<file path="config.mk">
export PLATFORM = asap7
export DESIGN_NAME = rv_mem_arbiter_flat
export DESIGN_NICKNAME = d
export VERILOG_FILES = /design/src/rtl/rv_mem_arbiter_if.sv /design/src/rtl/rv_mem_arbiter.sv /design/src/flat_wrapper.sv
export SDC_FILE = /design/constraint.sdc
export NUM_CORES = 1
export LEC_CHECK = 0
export BUFFER_PORTS_ARGS = -buffer_cell BUFx2_ASAP7_75t_R
export CORE_UTILIZATION = 34
export CORNER = BC
export CTS_BUF_LIST = BUFx4_ASAP7_75t_R BUFx8_ASAP7_75t_R
export CTS_CLUSTER_DIAMETER = 15
export CTS_CLUSTER_SIZE = 25
export DETAILED_ROUTE_END_ITERATION = 16
export PLACE_DENSITY = 0.89
export SYNTH_ARGS = -nofsm -noshare
export SYNTH_HDL_FRONTEND = slang
export SYNTH_SLANG_ARGS = --single-unit
</file>
<file path="constraint.sdc">
# times in ps, capacitances in fF
create_clock -name clk_i -period 410 [get_ports clk_i]
set_input_delay 61.5 -clock clk_i [delete_from_list [all_inputs] [get_ports clk_i]]
set_output_delay 61.5 -clock clk_i [all_outputs]
set_load 2 [all_outputs]
</file>
<file path="src/rtl/rv_mem_arbiter_if.sv">
// Bus bundle between rv_cpu (IM/DM ports), rv_mem_arbiter and the single-port RAM.
// Signal suffixes are from the arbiter's point of view (slave modport).
interface rv_mem_arbiter_if #(
    parameter int unsigned ADDR_BITS = 16
) ();
    // Instruction fetch port
    logic [31:0]          im_addr_i;
    logic                 im_rd_i;
    logic [31:0]          im_data_o;
    logic                 im_valid_o;
    // Data port
    logic [31:0]          dm_addr_i;
    logic [31:0]          dm_data_s_i;
    logic [3:0]           dm_data_select_i;
    logic                 dm_store_i;
    logic                 dm_load_i;
    logic [31:0]          dm_data_l_o;
    logic                 dm_store_done_o;
    logic                 dm_load_done_o;
    logic                 dm_ready_o;
    // RAM side
    logic [ADDR_BITS-3:0] ram_addr_o;
    logic                 ram_en_o;
    logic [3:0]           ram_we_o;
    logic [31:0]          ram_wdata_o;
    logic [31:0]          ram_rdata_i;
    // I/O output register
    logic [7:0]           io_o;

    modport slave (
        input  im_addr_i, im_rd_i,
        input  dm_addr_i, dm_data_s_i, dm_data_select_i, dm_store_i, dm_load_i,
        input  ram_rdata_i,
        output im_data_o, im_valid_o,
        output dm_data_l_o, dm_store_done_o, dm_load_done_o, dm_ready_o,
        output ram_addr_o, ram_en_o, ram_we_o, ram_wdata_o,
        output io_o
    );

    modport master (
        output im_addr_i, im_rd_i,
        output dm_addr_i, dm_data_s_i, dm_data_select_i, dm_store_i, dm_load_i,
        output ram_rdata_i,
        input  im_data_o, im_valid_o,
        input  dm_data_l_o, dm_store_done_o, dm_load_done_o, dm_ready_o,
        input  ram_addr_o, ram_en_o, ram_we_o, ram_wdata_o,
        input  io_o
    );
endinterface

</file>
<file path="src/rtl/rv_mem_arbiter.sv">
// Shares one 1-cycle-latency single-port RAM between the fetch and data ports and
// decodes an 8-bit I/O output register. Define RV_MEM_ARB_RR_EN for round-robin ties.
module rv_mem_arbiter #(
    parameter int unsigned ADDR_BITS = 16,
    parameter int unsigned IO_BIT    = 17
) (
    input logic                clk_i,
    input logic                rst_i,
    rv_mem_arbiter_if.slave    bus_io
);

`ifdef RV_MEM_ARB_RR_EN
    typedef enum logic {GrantIm = 1'b0, GrantDm = 1'b1} grant_e;
    grant_e last_grant_q, last_grant_d;
`endif

    logic       im_pend_q, im_pend_d;
    logic       dm_pend_q, dm_pend_d;
    logic       dm_io_q, dm_io_d;
    logic [7:0] io_q, io_d;

    logic dm_store, dm_load, dm_req, dm_is_io;
    logic im_elig, dm_elig, io_acc;
    logic grant_im, grant_dm;

    // Store wins when both store and load are (illegally) raised together.
    assign dm_store = bus_io.dm_store_i;
    assign dm_load  = bus_io.dm_load_i & ~bus_io.dm_store_i;
    assign dm_req   = bus_io.dm_store_i | bus_io.dm_load_i;
    assign dm_is_io = bus_io.dm_addr_i[IO_BIT];

    assign im_elig = ~rst_i & bus_io.im_rd_i & ~im_pend_q;
    assign dm_elig = ~rst_i & dm_req & ~dm_is_io & ~dm_pend_q;
    assign io_acc  = ~rst_i & dm_req & dm_is_io & ~dm_pend_q;

    always_comb begin
`ifdef RV_MEM_ARB_RR_EN
        last_grant_d = last_grant_q;
        grant_dm     = dm_elig & (~im_elig | (last_grant_q == GrantIm));
        if (im_elig && dm_elig) begin
            last_grant_d = grant_dm ? GrantDm : GrantIm;
        end
`else
        grant_dm = dm_elig;
`endif
        grant_im = im_elig & ~grant_dm;
    end

    // RAM request mux: at most one port drives the RAM per cycle.
    always_comb begin
        bus_io.ram_en_o    = 1'b0;
        bus_io.ram_we_o    = 4'b0000;
        bus_io.ram_addr_o  = bus_io.im_addr_i[ADDR_BITS-1:2];
        bus_io.ram_wdata_o = bus_io.dm_data_s_i;
        if (grant_dm) begin
            bus_io.ram_en_o   = 1'b1;
            bus_io.ram_addr_o = bus_io.dm_addr_i[ADDR_BITS-1:2];
            bus_io.ram_we_o   = dm_store ? bus_io.dm_data_select_i : 4'b0000;
        end else if (grant_im) begin
            bus_io.ram_en_o = 1'b1;
        end
    end

    always_comb begin
        im_pend_d = grant_im;
        dm_pend_d = (grant_dm | io_acc) & dm_load;
        dm_io_d   = io_acc & dm_load;
        io_d      = io_q;
        if (io_acc && dm_store) begin
            io_d = bus_io.dm_data_s_i[7:0];
        end
    end

    always_ff @(posedge clk_i or posedge rst_i) begin
        if (rst_i) begin
            im_pend_q    <= 1'b0;
            dm_pend_q    <= 1'b0;
            dm_io_q      <= 1'b0;
            io_q         <= 8'h00;
`ifdef RV_MEM_ARB_RR_EN
            last_grant_q <= GrantIm;
`endif
        end else begin
            im_pend_q    <= im_pend_d;
            dm_pend_q    <= dm_pend_d;
            dm_io_q      <= dm_io_d;
            io_q         <= io_d;
`ifdef RV_MEM_ARB_RR_EN
            last_grant_q <= last_grant_d;
`endif
        end
    end

    assign bus_io.im_valid_o      = im_pend_q;
    assign bus_io.im_data_o       = bus_io.ram_rdata_i;
    assign bus_io.dm_load_done_o  = dm_pend_q;
    assign bus_io.dm_data_l_o     = dm_io_q ? {24'h000000, io_q} : bus_io.ram_rdata_i;
    assign bus_io.dm_store_done_o = (grant_dm | io_acc) & dm_store;
    assign bus_io.dm_ready_o      = ~dm_pend_q;
    assign bus_io.io_o            = io_q;

    // High address bits alias onto RAM; byte-offset bits are not part of the word address.
    logic unused_addr_bits;
    assign unused_addr_bits = ^{bus_io.im_addr_i[31:ADDR_BITS], bus_io.im_addr_i[1:0],
                                bus_io.dm_addr_i[31:ADDR_BITS], bus_io.dm_addr_i[1:0]};

endmodule

</file>
<file path="src/flat_wrapper.sv">
// flat-port wrapper written by rule: the top's interface ports become plain ports
module rv_mem_arbiter_flat 
#(
    parameter int unsigned ADDR_BITS = 16,
    parameter int unsigned IO_BIT    = 17
)
  (clk_i, rst_i, bus_io_im_addr_i, bus_io_im_rd_i, bus_io_dm_addr_i, bus_io_dm_data_s_i, bus_io_dm_data_select_i, bus_io_dm_store_i, bus_io_dm_load_i, bus_io_ram_rdata_i, bus_io_im_data_o, bus_io_im_valid_o, bus_io_dm_data_l_o, bus_io_dm_store_done_o, bus_io_dm_load_done_o, bus_io_dm_ready_o, bus_io_ram_addr_o, bus_io_ram_en_o, bus_io_ram_we_o, bus_io_ram_wdata_o, bus_io_io_o);
  rv_mem_arbiter_if #(.ADDR_BITS(ADDR_BITS)) bus_io_i ();
  input logic clk_i;
  input logic rst_i;
  input wire logic [$bits(bus_io_i.im_addr_i)-1:0] bus_io_im_addr_i;
  input wire logic [$bits(bus_io_i.im_rd_i)-1:0] bus_io_im_rd_i;
  input wire logic [$bits(bus_io_i.dm_addr_i)-1:0] bus_io_dm_addr_i;
  input wire logic [$bits(bus_io_i.dm_data_s_i)-1:0] bus_io_dm_data_s_i;
  input wire logic [$bits(bus_io_i.dm_data_select_i)-1:0] bus_io_dm_data_select_i;
  input wire logic [$bits(bus_io_i.dm_store_i)-1:0] bus_io_dm_store_i;
  input wire logic [$bits(bus_io_i.dm_load_i)-1:0] bus_io_dm_load_i;
  input wire logic [$bits(bus_io_i.ram_rdata_i)-1:0] bus_io_ram_rdata_i;
  output wire logic [$bits(bus_io_i.im_data_o)-1:0] bus_io_im_data_o;
  output wire logic [$bits(bus_io_i.im_valid_o)-1:0] bus_io_im_valid_o;
  output wire logic [$bits(bus_io_i.dm_data_l_o)-1:0] bus_io_dm_data_l_o;
  output wire logic [$bits(bus_io_i.dm_store_done_o)-1:0] bus_io_dm_store_done_o;
  output wire logic [$bits(bus_io_i.dm_load_done_o)-1:0] bus_io_dm_load_done_o;
  output wire logic [$bits(bus_io_i.dm_ready_o)-1:0] bus_io_dm_ready_o;
  output wire logic [$bits(bus_io_i.ram_addr_o)-1:0] bus_io_ram_addr_o;
  output wire logic [$bits(bus_io_i.ram_en_o)-1:0] bus_io_ram_en_o;
  output wire logic [$bits(bus_io_i.ram_we_o)-1:0] bus_io_ram_we_o;
  output wire logic [$bits(bus_io_i.ram_wdata_o)-1:0] bus_io_ram_wdata_o;
  output wire logic [$bits(bus_io_i.io_o)-1:0] bus_io_io_o;
  assign bus_io_i.im_addr_i = bus_io_im_addr_i;
  assign bus_io_i.im_rd_i = bus_io_im_rd_i;
  assign bus_io_i.dm_addr_i = bus_io_dm_addr_i;
  assign bus_io_i.dm_data_s_i = bus_io_dm_data_s_i;
  assign bus_io_i.dm_data_select_i = bus_io_dm_data_select_i;
  assign bus_io_i.dm_store_i = bus_io_dm_store_i;
  assign bus_io_i.dm_load_i = bus_io_dm_load_i;
  assign bus_io_i.ram_rdata_i = bus_io_ram_rdata_i;
  assign bus_io_im_data_o = bus_io_i.im_data_o;
  assign bus_io_im_valid_o = bus_io_i.im_valid_o;
  assign bus_io_dm_data_l_o = bus_io_i.dm_data_l_o;
  assign bus_io_dm_store_done_o = bus_io_i.dm_store_done_o;
  assign bus_io_dm_load_done_o = bus_io_i.dm_load_done_o;
  assign bus_io_dm_ready_o = bus_io_i.dm_ready_o;
  assign bus_io_ram_addr_o = bus_io_i.ram_addr_o;
  assign bus_io_ram_en_o = bus_io_i.ram_en_o;
  assign bus_io_ram_we_o = bus_io_i.ram_we_o;
  assign bus_io_ram_wdata_o = bus_io_i.ram_wdata_o;
  assign bus_io_io_o = bus_io_i.io_o;
  rv_mem_arbiter #(.ADDR_BITS(ADDR_BITS), .IO_BIT(IO_BIT)) u_core (.clk_i(clk_i), .rst_i(rst_i), .bus_io(bus_io_i));
endmodule
</file>
### Word level (Yosys, flattened, before mapping)

Cells that the tools add are included.

| storage, ports and cells | value |
|---|---|
| register bits after elaboration | 11 |
| input port bits | 137 |
| logic and storage cells | 31 |

| cells by class | value |
|---|---|
| muxes and demuxes | 6 |
| bitwise gates (word level) | 20 |
| reductions and logical operators | 1 |

Operators with widths:

| operator | number |
|---|---|
| $mux 32 | 1 |
| $mux 14 | 1 |
| $and 1x1->1 | 12 |
| $mux 4 | 2 |
| $not 1->1 | 6 |
| $mux 1 | 2 |
| $or 1x1->1 | 2 |
| $logic_and 1x1->1 | 1 |

### Longest topological paths before layout

Gate-level depths: netlist of the first run.

| depth | value |
|---|---|
| depth in word-level cells | 8 |
| mapped depth | 4 |

### Worst setup path after synthesis of the first run

No wires, ideal clock.

| path | value |
|---|---|
| path kind | input-to-output |
| start point | input port bus_io_dm_addr_i[17] |
| end point | output port bus_io_ram_addr_o[10] |
| data arrival time | 150.1 ps |
| setup slack | 198.4 ps |
| stages | 4 |
| path buffers | 2 |
| path through | BUFx6f -> OR4x2 -> BUFx6f -> AO21x2 |

| on the way | value |
|---|---|
| word-level cells in the longest chain between the ends | 4 |

Ends and longest elaborated chain:

| item | RTL line | source |
|---|---|---|
| from (decl) | flat_wrapper.sv:13 | `input wire logic [$bits(bus_io_i.dm_addr_i)-1:0] bus_io_dm_addr_i;` |
| $not 1->1 | rv_mem_arbiter.sv:33 | `assign dm_elig = ~rst_i & dm_req & ~dm_is_io & ~dm_pend_q;` |
| $and 1x1->1 (2 in a row) | rv_mem_arbiter.sv:33 |  |
| $mux 14 | rv_mem_arbiter.sv:55 | `if (grant_dm) begin` |
| to (decl) | flat_wrapper.sv:25 | `output wire logic [$bits(bus_io_i.ram_addr_o)-1:0] bus_io_ram_addr_o;` |

Every way passes these cells.

### Worst setup path in the final report of the first run

| path | value |
|---|---|
| start point | input port bus_io_dm_store_i |
| end point | output port bus_io_ram_addr_o[6] |

| on the way | value |
|---|---|
| word-level cells in the longest chain between the ends | 5 |

Ends and longest elaborated chain:

| item | RTL line | source |
|---|---|---|
| from (decl) | flat_wrapper.sv:16 | `input wire logic [$bits(bus_io_i.dm_store_i)-1:0] bus_io_dm_store_i;` |
| $or 1x1->1 | rv_mem_arbiter.sv:29 | `assign dm_req = bus_io.dm_store_i \| bus_io.dm_load_i;` |
| $and 1x1->1 (3 in a row) | rv_mem_arbiter.sv:33 |  |
| $mux 14 | rv_mem_arbiter.sv:55 |  |

Every way passes these cells.

==> results of run 1 <==
[path summary, 6_finish.rpt]
| check | startpoint | to | slack, ps | depth (start not counted) |
|---|---|---|---|---|
| worst max-delay path | bus_io_dm_store_i | bus_io_ram_addr_o[6] | 157 | 5 |
| worst min-delay path | bus_io_im_rd_i | u_core.bus_io.im_valid_o | 37 | 2 |
| min in group asynchronous | rst_i | u_core.bus_io.im_valid_o | 46 | 2 |
| worst min register to register | u_core.bus_io.im_valid_o | u_core.bus_io.im_valid_o | 42 | 1 |
| max in group asynchronous | rst_i | u_core.bus_io.io_o[2] | 341 | 2 |
| worst max register to register | u_core.bus_io.dm_load_done_o | u_core.dm_io_q | 263 | 3 |
[routing by layer]
layer	track usage [%]	share of wire (%)
M3	14.1	38
M6	0.0668	0.14
M5	5.55	11
M4	7.57	20
M2	15.8	30
M7	0	0
[sequential cells by signal, summed over array words and instances (netlist names)]
| register | cells |
|---|---|
| u_core.bus_io.im_valid_o | 1 |
| u_core.bus_io.dm_load_done_o | 1 |
| u_core.dm_io_q | 1 |
| u_core.bus_io.io_o | 8 |
[cells by family after synthesis]
logic type	share of synthesized area, %
flops	20.0
other cells	0.209
simple gates	32.0
buf+inv	32.9
compound gates	14.9
[power by group]
group | leakage (µW) | internal (µW) | switching, µW
Combinational | 0.0158 | 52.6 | 46.5
Clock | 0.000304 | 23.1 | 13.1
Sequential | 0.00130 | 41.4 | 6.94
Total | 0.0175 | 117 | 66.6
[layout by cell type (no fill, tap or decap), drive strengths merged, types with 3 or more instances in the layout]
cell / n
INV: 22
BUF: 186
AND2: 29
AND5: 22
NOR2: 8
AND4: 3
DFFASRHQN: 11
AOI21: 8
TIEHI: 11
AO21: 21
[worst max-delay path, delay by kind of cell]
kind	cells	cell delay, ps
buffers and inverters	2	37
AOI/OAI and AO/OA	1	25
and+or+nand+nor	2	64
[final cells by class]
type | instances | share of cell area (%)
inverter | 22 | 3.31
sequential | 11 | 13.5
timing repair buffer | 182 | 43.2
tie | 11 | 1.56
clock buffer | 4 | 1.33
multi-input combinational | 99 | 31.8
tap | 56 | 5.30
[metrics by stage]
stage                     setup slack [ps]  utilization, %
after floorplan                        198               -
after global placement                 159            51.7
after detailed placement               157            51.7
after CTS                              157            52.4
after global routing                   152            52.4
final                                  157            52.4
==> impl_metrics.tcl, run 1 <==
set metrics [dict create \
    placed_cells 381 \
    initial_core_util_pct 35.5 \
    cp-end-kind "output port" \
    wl_per_cell_um 1.91 \
    htreeDepth 1 \
    ctsResizeCount 0 \
    cpMostUsedCell "BUFx2" \
    wl_m3_um 277 \
    p_per_area_nw_per_um2 5960 \
    skew_ps 1.49 \
    post-cts-setup-buffer-count 0 \
    crit_path_start_kind "input port" \
    routed_via_density 5.74 \
    hold_viol 0 \
    seq_area_frac_synth_pct 20.0 \
    synth_seq_cells 11 \
    tightest_slew_ps 96.9 \
    slowest_stage "OR4x2" \
    tns_ps 0 \
    track_usage_pct 8.58 \
    cts.path.max_buffers 2 \
    cp.required_ps 349 \
    critPathKind "in2out" \
    ant_nets 0 \
    hpwl_um 640 \
    synth_top_cell_by_area "BUFx2" \
    core_area_um2 58.8 \
    placed_area_um2 30.4 \
    ys_top_cells_by_area "BUFx2 (26%), DFFASRHQNx1 (20%), AND5x1 (12%), AND2x2 (12%), AO21x1 (5.0%)" \
    timing.max_cap.violations 0 \
    total_power_uw 184 \
    first_global_vias 2131 \
    first_pass_iters 3 \
    finalWirelength_um 734 \
    pin_count 264 \
    min_path_type "in2reg" \
    final_nets 467 \
    maxSlewHeadroom_pct 69.7 \
    crit_chain "BUFx2 > NOR2x1 > OR4x2 > AO21x2 > BUFx2" \
    fin_crit_ps 253 \
    arrival_ps 191 \
    cts-root-buf "BUFx4" \
    yosysWarnings 1 \
    clkSinkCount 11 \
    seq_area_um2 4.17 \
    drc_errors 0 \
    stdcell_area_um2 30.8 \
    synth_top_area_share_pct 26.2 \
    die_w_um 9.84 \
    cts_tree "done" \
    instances_no_fill 385 \
    synth_common_cells "BUFx2 (75), AND2x2 (29), AND5x1 (22)" \
    yosysMostFrequentCell "BUFx2" \
    cts_buffers 3 \
    vdd_drop_max_v 0.00121 \
    synth_area_per_cell_um2 0.0990 \
    ys_async_sr_fraction_pct 100 \
    outcome "finished, final reports clean" \
    wl_m2_um 223 \
    mappedNetlistArea_um2 20.9 \
    port_buffers 180 \
    fillers 342 \
    rsz0062_at_grt "no" \
    netlist_instances 211 \
    die_area_um2 96.7 \
    slowest_delay_ps 51 \
    netlist-cell-type-count 22 \
    holdWs_ps 37.0 \
    final_max_slew_viol_count 0 \
    cp_max_fo 16 \
    drive_gt1_share_pct 69.6 \
    synth_flop_cell "DFFASRHQNx1" \
    setup_viol 0 \
    max_freq_mhz 3950 \
    num_antenna_cells 0 \
    hold_buffers 0 \
    cts.clk_slew.worst_paths_ps 12 \
    drt_iter0_markers 20 \
    vias 2208 \
    grt_max_degree 41 \
    grt_pass1_wl_um 1070 \
    gp_congestion 0.541 \
    area_growth_pct 47.6 \
    clkLatencyLatePin_ps 36 \
    p_leak_uw 0.0175 \
    rows 28 \
    finalCritPeriodShare_pct 61.7 \
    die_h_um 9.84 \
    multiInputGateArea_um2 9.80 \
    gr-total-overflow 0 \
    dr_wl_m4_um 149 \
]
Note: power is estimated with default switching activity, not from simulation.
==> run 2: changes to the inputs <==
CORE_UTILIZATION = 28   (was 34)
PLACE_DENSITY = 0.79   (was 0.89)
clock period = 210 ps   (was 410 ps; I/O delays follow)
==> run 2 against run 1 <==
Sequential power is 94% higher. Via count increased by 3.7%. First-iteration DRC count increased by 20%. Setup slack got worse by 160 ps.
==> impl_metrics.tcl, run 2 (synthesis results as in run 1) <==
set metrics [dict create \
    maxSlewHeadroom_pct 77.8 \
    hold_buffers 0 \
    finalCritPeriodShare_pct 99.4 \
    clkLatencyLatePin_ps 35 \
    cts_buffers 3 \
    routed_via_density 5.74 \
    gr-total-overflow 0 \
    cts_tree "done" \
    timing.max_cap.violations 0 \
    arrival_ps 177 \
    wl_per_cell_um 1.76 \
    setup_viol 0 \
    rsz0062_at_grt "yes" \
    first_global_vias 2278 \
    largest_reg_flops 8 \
    pin_count 264 \
    tns_ps 0 \
    slowest_stage "DFFASRHQNx1" \
    p_leak_uw 0.0187 \
    cp_top_family "flip-flops" \
    fin_crit_ps 209 \
    skew_ps 1.29 \
    cts-root-buf "BUFx4" \
    area_growth_pct 52.8 \
    stdcell_area_um2 31.9 \
    ant_nets 0 \
    vdd_drop_max_v 0.00227 \
    crit_chain "BUFx6f > INVx4 > OR4x2 > AO21x2 > BUFx3" \
    crit_path_start_kind "flop" \
    fin_util_pct 44.4 \
    finalWirelength_um 704 \
    total_power_uw 364 \
    grt_max_degree 31 \
    htreeDepth 1 \
    core_area_um2 71.9 \
    placed_area_um2 30.8 \
    max_freq_mhz 4790 \
    drt_iter0_markers 24 \
    slowest_delay_ps 42 \
    drive_gt1_share_pct 70.6 \
    first_pass_iters 2 \
    initial_core_util_pct 29.1 \
    tightest_slew_ps 71.1 \
    critPathKind "reg2out" \
    hold_viol 0 \
    clkSinkCount 11 \
    vias 2289 \
    pre_cts_slack_ps 21.1 \
    outcome "finished, final reports clean" \
    post-route-worst-setup-slack_ps 1.21 \
    final_nets 475 \
    die_w_um 10.6 \
    critPathBufInv 3 \
    hpwl_um 604 \
    num_antenna_cells 0 \
    cp-end-kind "output port" \
    drc_errors 0 \
    die_h_um 10.6 \
    die_area_um2 113 \
    gp_congestion 0.557 \
    cts.clk_slew.worst_paths_ps 12 \
    final_max_slew_viol_count 0 \
    cp_max_fo 8 \
    final_common_cell "BUFx2" \
    track_usage_pct 6.87 \
    grt_pass1_wl_um 1020 \
    cts.path.max_buffers 2 \
    min_path_type "in2reg" \
    layout_common_cells "BUFx2 (176), AND2x2 (29), AND5x1 (22), INVx1 (20), AO21x1 (12)" \
    p_per_area_nw_per_um2 11400 \
    rows 31 \
    port_buffers 180 \
    cp.required_ps 179 \
]
==> run 2: final timing paths <==
path / startpoint / slack, ps / to / cells after the start
max: u_core.bus_io.dm_load_done_o / 1 / bus_io_ram_addr_o[5] / 5
min: bus_io_im_rd_i / 7 / u_core.bus_io.im_valid_o / 2
max reg2reg: u_core.bus_io.dm_load_done_o / 66 / u_core.bus_io.io_o[5] / 4
min reg2reg: u_core.bus_io.io_o[1] / 41 / u_core.bus_io.io_o[1] / 1
max in group asynchronous: rst_i / 155 / u_core.bus_io.io_o[5] / 3
min in group asynchronous: rst_i / 35 / u_core.bus_io.dm_load_done_o / 3
==> run 2: worst register-to-register path, delay by kind of cell, from the launching register on <==
kind                   cells  stage delay [ps]
buffers and inverters      2               23
and+or+nand+nor            1               47
DFF                        1               42
AOI/OAI and AO/OA          1               18
==> run 2: final cells by class <==
class,instances,area [µm²]
fillers,410,40.0
repair buffers,189,14.1
multi-input cells,100,9.93
flip-flops and latches,11,4.17
well taps,62,1.81
inverters,22,1.02
tie cells,11,0.481
clock buffers,4,0.408
==> run 2: per-stage QoR <==
step | std cells | hold WS (ps)
floorplan | 221 | 31.5
global placement | 390 | 39.4
detailed placement | 390 | 40.8
CTS | 395 | 6.69
global route | 399 | 6.59
finish | 399 | 6.86
==> run 2: where the power goes <==
| group | total (µW) | internal [µW] | switching (µW) |
|---|---|---|---|
| sequential | 93.9 | 80.8 | 13.2 |
| combinational | 200 | 107 | 92.2 |
| clock | 70.8 | 45.2 | 25.6 |
==> run 2: what timing repair did <==
| action | CTS | global route |
|---|---|---|
| gates resized for setup | 4 | 7 |
| setup buffers | 0 | 2 |
| pin swaps | 2 | 7 |
| endpoints found under the setup margin | 18 | 12 |
| gates cloned | 1 | 2 |
==> run 2: metal layers <==
metal,wire (µm),track usage [%]
M6,4,0.696
M3,271,11.9
M4,157,6.35
M2,203,11.7
M7,0,0
M5,67,3.94
==> run 3: changes to the inputs <==
CELL_PAD_IN_SITES_DETAIL_PLACEMENT = 0   (was default)
CELL_PAD_IN_SITES_GLOBAL_PLACEMENT = 1   (was default)
CORE_UTILIZATION = 17   (was 28)
HOLD_SLACK_MARGIN = 6.0   (was default)
PLACE_DENSITY = default   (was 0.79)
PLACE_DENSITY_LB_ADDON = 0.1   (was default)
==> run 3 against run 2 <==
Hold slack about the same. Routed wire length increased by 6.7%. Clock power increased by 1%. First-iteration DRC count increased by 4.2%. Via count decreased by 3.1%. Die area increased by 51%. Largest cell class unchanged.
==> impl_metrics.tcl, run 3 (synthesis results as in run 1) <==
set metrics [dict create \
    finalWirelength_um 751 \
    cp-end-kind "output port" \
    die_h_um 13.1 \
    drt_iter0_markers 25 \
    final_common_cell "BUFx2" \
    grt_max_degree 41 \
    gp_congestion 0.527 \
    fin_crit_ps 209 \
    num_antenna_cells 0 \
    max_freq_mhz 4800 \
    grt_pass1_wl_um 1080 \
    tightest_slew_ps 74.3 \
    wl_per_cell_um 1.81 \
    clkLatencyLatePin_ps 35 \
    hold_depth 2 \
    arrival_ps 177 \
    largest_reg_flops 8 \
    rr_startpoint "u_core.bus_io.dm_load_done_o" \
    die_area_um2 171 \
    skew_ps 1.15 \
    initial_core_util_pct 17.5 \
    outcome "finished, final reports clean" \
    cp_max_fo 7 \
    crit_path_start_kind "flop" \
    first_pass_iters 2 \
    rows 40 \
    final_nets 473 \
    cts_buffers 3 \
    multiInputGateArea_um2 9.80 \
    area_growth_pct 56.9 \
    rsz0062_at_grt "yes" \
    hold_viol 0 \
    cts.clk_slew.worst_paths_ps 12 \
    wl_m3_um 261 \
    die_w_um 13.1 \
    hp-start "bus_io_im_rd_i" \
    final_max_slew_viol_count 0 \
    first_global_vias 2143 \
    setup_viol 0 \
    cts.path.max_buffers 2 \
    cts-root-buf "BUFx4" \
    cts_tree "done" \
    dr_wl_m4_um 180 \
    layout_common_cells "BUFx2 (162), AND2x2 (29), AND5x1 (22), INVx1 (20), BUFx3 (18)" \
    ant_nets 0 \
    critPathKind "reg2out" \
    core_area_um2 119 \
    p_per_area_nw_per_um2 11300 \
    cp.required_ps 179 \
    vdd_drop_max_v 0.00211 \
    hpwl_um 640 \
    hold_buffers 0 \
    maxSlewHeadroom_pct 76.8 \
    routed_via_density 5.34 \
    timing.max_cap.violations 0 \
    reg2reg_to "u_core.bus_io.io_o[3]" \
    seq_area_um2 4.17 \
    reg2reg_slack_ps 58 \
    holdPathEnd "u_core.bus_io.im_valid_o" \
    clkSinkCount 11 \
    finalCritPeriodShare_pct 99.3 \
    drc_errors 0 \
    track_usage_pct 4.92 \
    wl_m2_um 258 \
    post-route-worst-setup-slack_ps 1.46 \
    pin_count 264 \
    port_buffers 180 \
    rr_worst_depth 4 \
    tns_ps 0 \
    pre_cts_slack_ps 18.2 \
    htreeDepth 1 \
    fillers 611 \
    p_leak_uw 0.0192 \
    gr-total-overflow 0 \
    drive_gt1_share_pct 70.1 \
    vias 2217 \
    min_path_type "in2reg" \
]
## run 3: cell count changes in the layout (fill, tap and decap cells not counted)
cell    delta
BUFx6f     +6
AND4x1     +1
OR4x2      -1
AND4x2     -1
BUFx3      +7
BUFx2     -14
## run 3: repair_timing
| action | 4_1_cts | 5_1_grt |
|---|---|---|
| setup buffers | 4 | 0 |
| pin swaps | 4 | 1 |
| setup endpoints to repair | 18 | 18 |
| gates resized for setup | 23 | 6 |
| cloned | 0 | 0 |
## run 3: cell type report
type | count | share of cell area, %
Clock buffer | 4 | 1.25
Inverter | 22 | 3.12
Multi-Input combinational cell | 99 | 29.9
Sequential cell | 11 | 12.7
Tap cell | 80 | 7.12
Tie cell | 11 | 1.47
Timing Repair Buffer | 188 | 44.4
## run 3: how the worst max path moves through the flow
stage	from	end	slack [ps]
floorplan	u_core.bus_io.dm_load_done_o	bus_io_ram_addr_o[10]	30
global placement	bus_io_dm_addr_i[17]	bus_io_ram_we_o[1]	17
detailed placement	bus_io_dm_addr_i[17]	bus_io_ram_we_o[2]	18
CTS	u_core.bus_io.dm_load_done_o	bus_io_ram_addr_o[7]	-3
global route	u_core.bus_io.dm_load_done_o	bus_io_ram_we_o[2]	-4
finish	u_core.bus_io.dm_load_done_o	bus_io_ram_addr_o[7]	1
## run 3: critical path: stages (launching register included)
cell,delay (ps)
DFFASRHQNx1,52
INVx4,7
OR4x2,33
BUFx6f,17
AO21x2,17
BUFx3,13
## run 3: where the power goes
group / internal [µW] / switching [µW]
registers: 80.7 / 13.7
logic: 113 / 92.7
clock network: 45.2 / 26.4
total: 239 / 133
## run 3: layer usage
| layer | part of all wire [%] | global-route usage, % | up-vias |
|---|---|---|---|
| M2 | 34 | 10.4 | 1022 |
| M7 | 0 | 0 | - |
| M5 | 6.5 | 1.86 | 12 |
| M3 | 35 | 7.68 | 209 |
| M4 | 24 | 4.60 | 98 |
| M6 | 0.13 | 0.226 | 0 |
| M1 | - | - | 876 |
## run 3: metrics by stage
step	hold slack, ps	total power, µW	cells	instance area [µm²]	utilization [%]
final	6.81	371	415	32.8	27.5
after global routing	6.41	389	415	32.8	27.5
after CTS	6.35	375	415	32.5	27.4
after detailed placement	40.9	294	407	31.3	26.3
after global placement	41.7	295	407	31.3	26.3
after floorplan	31.5	223	221	21.3	-
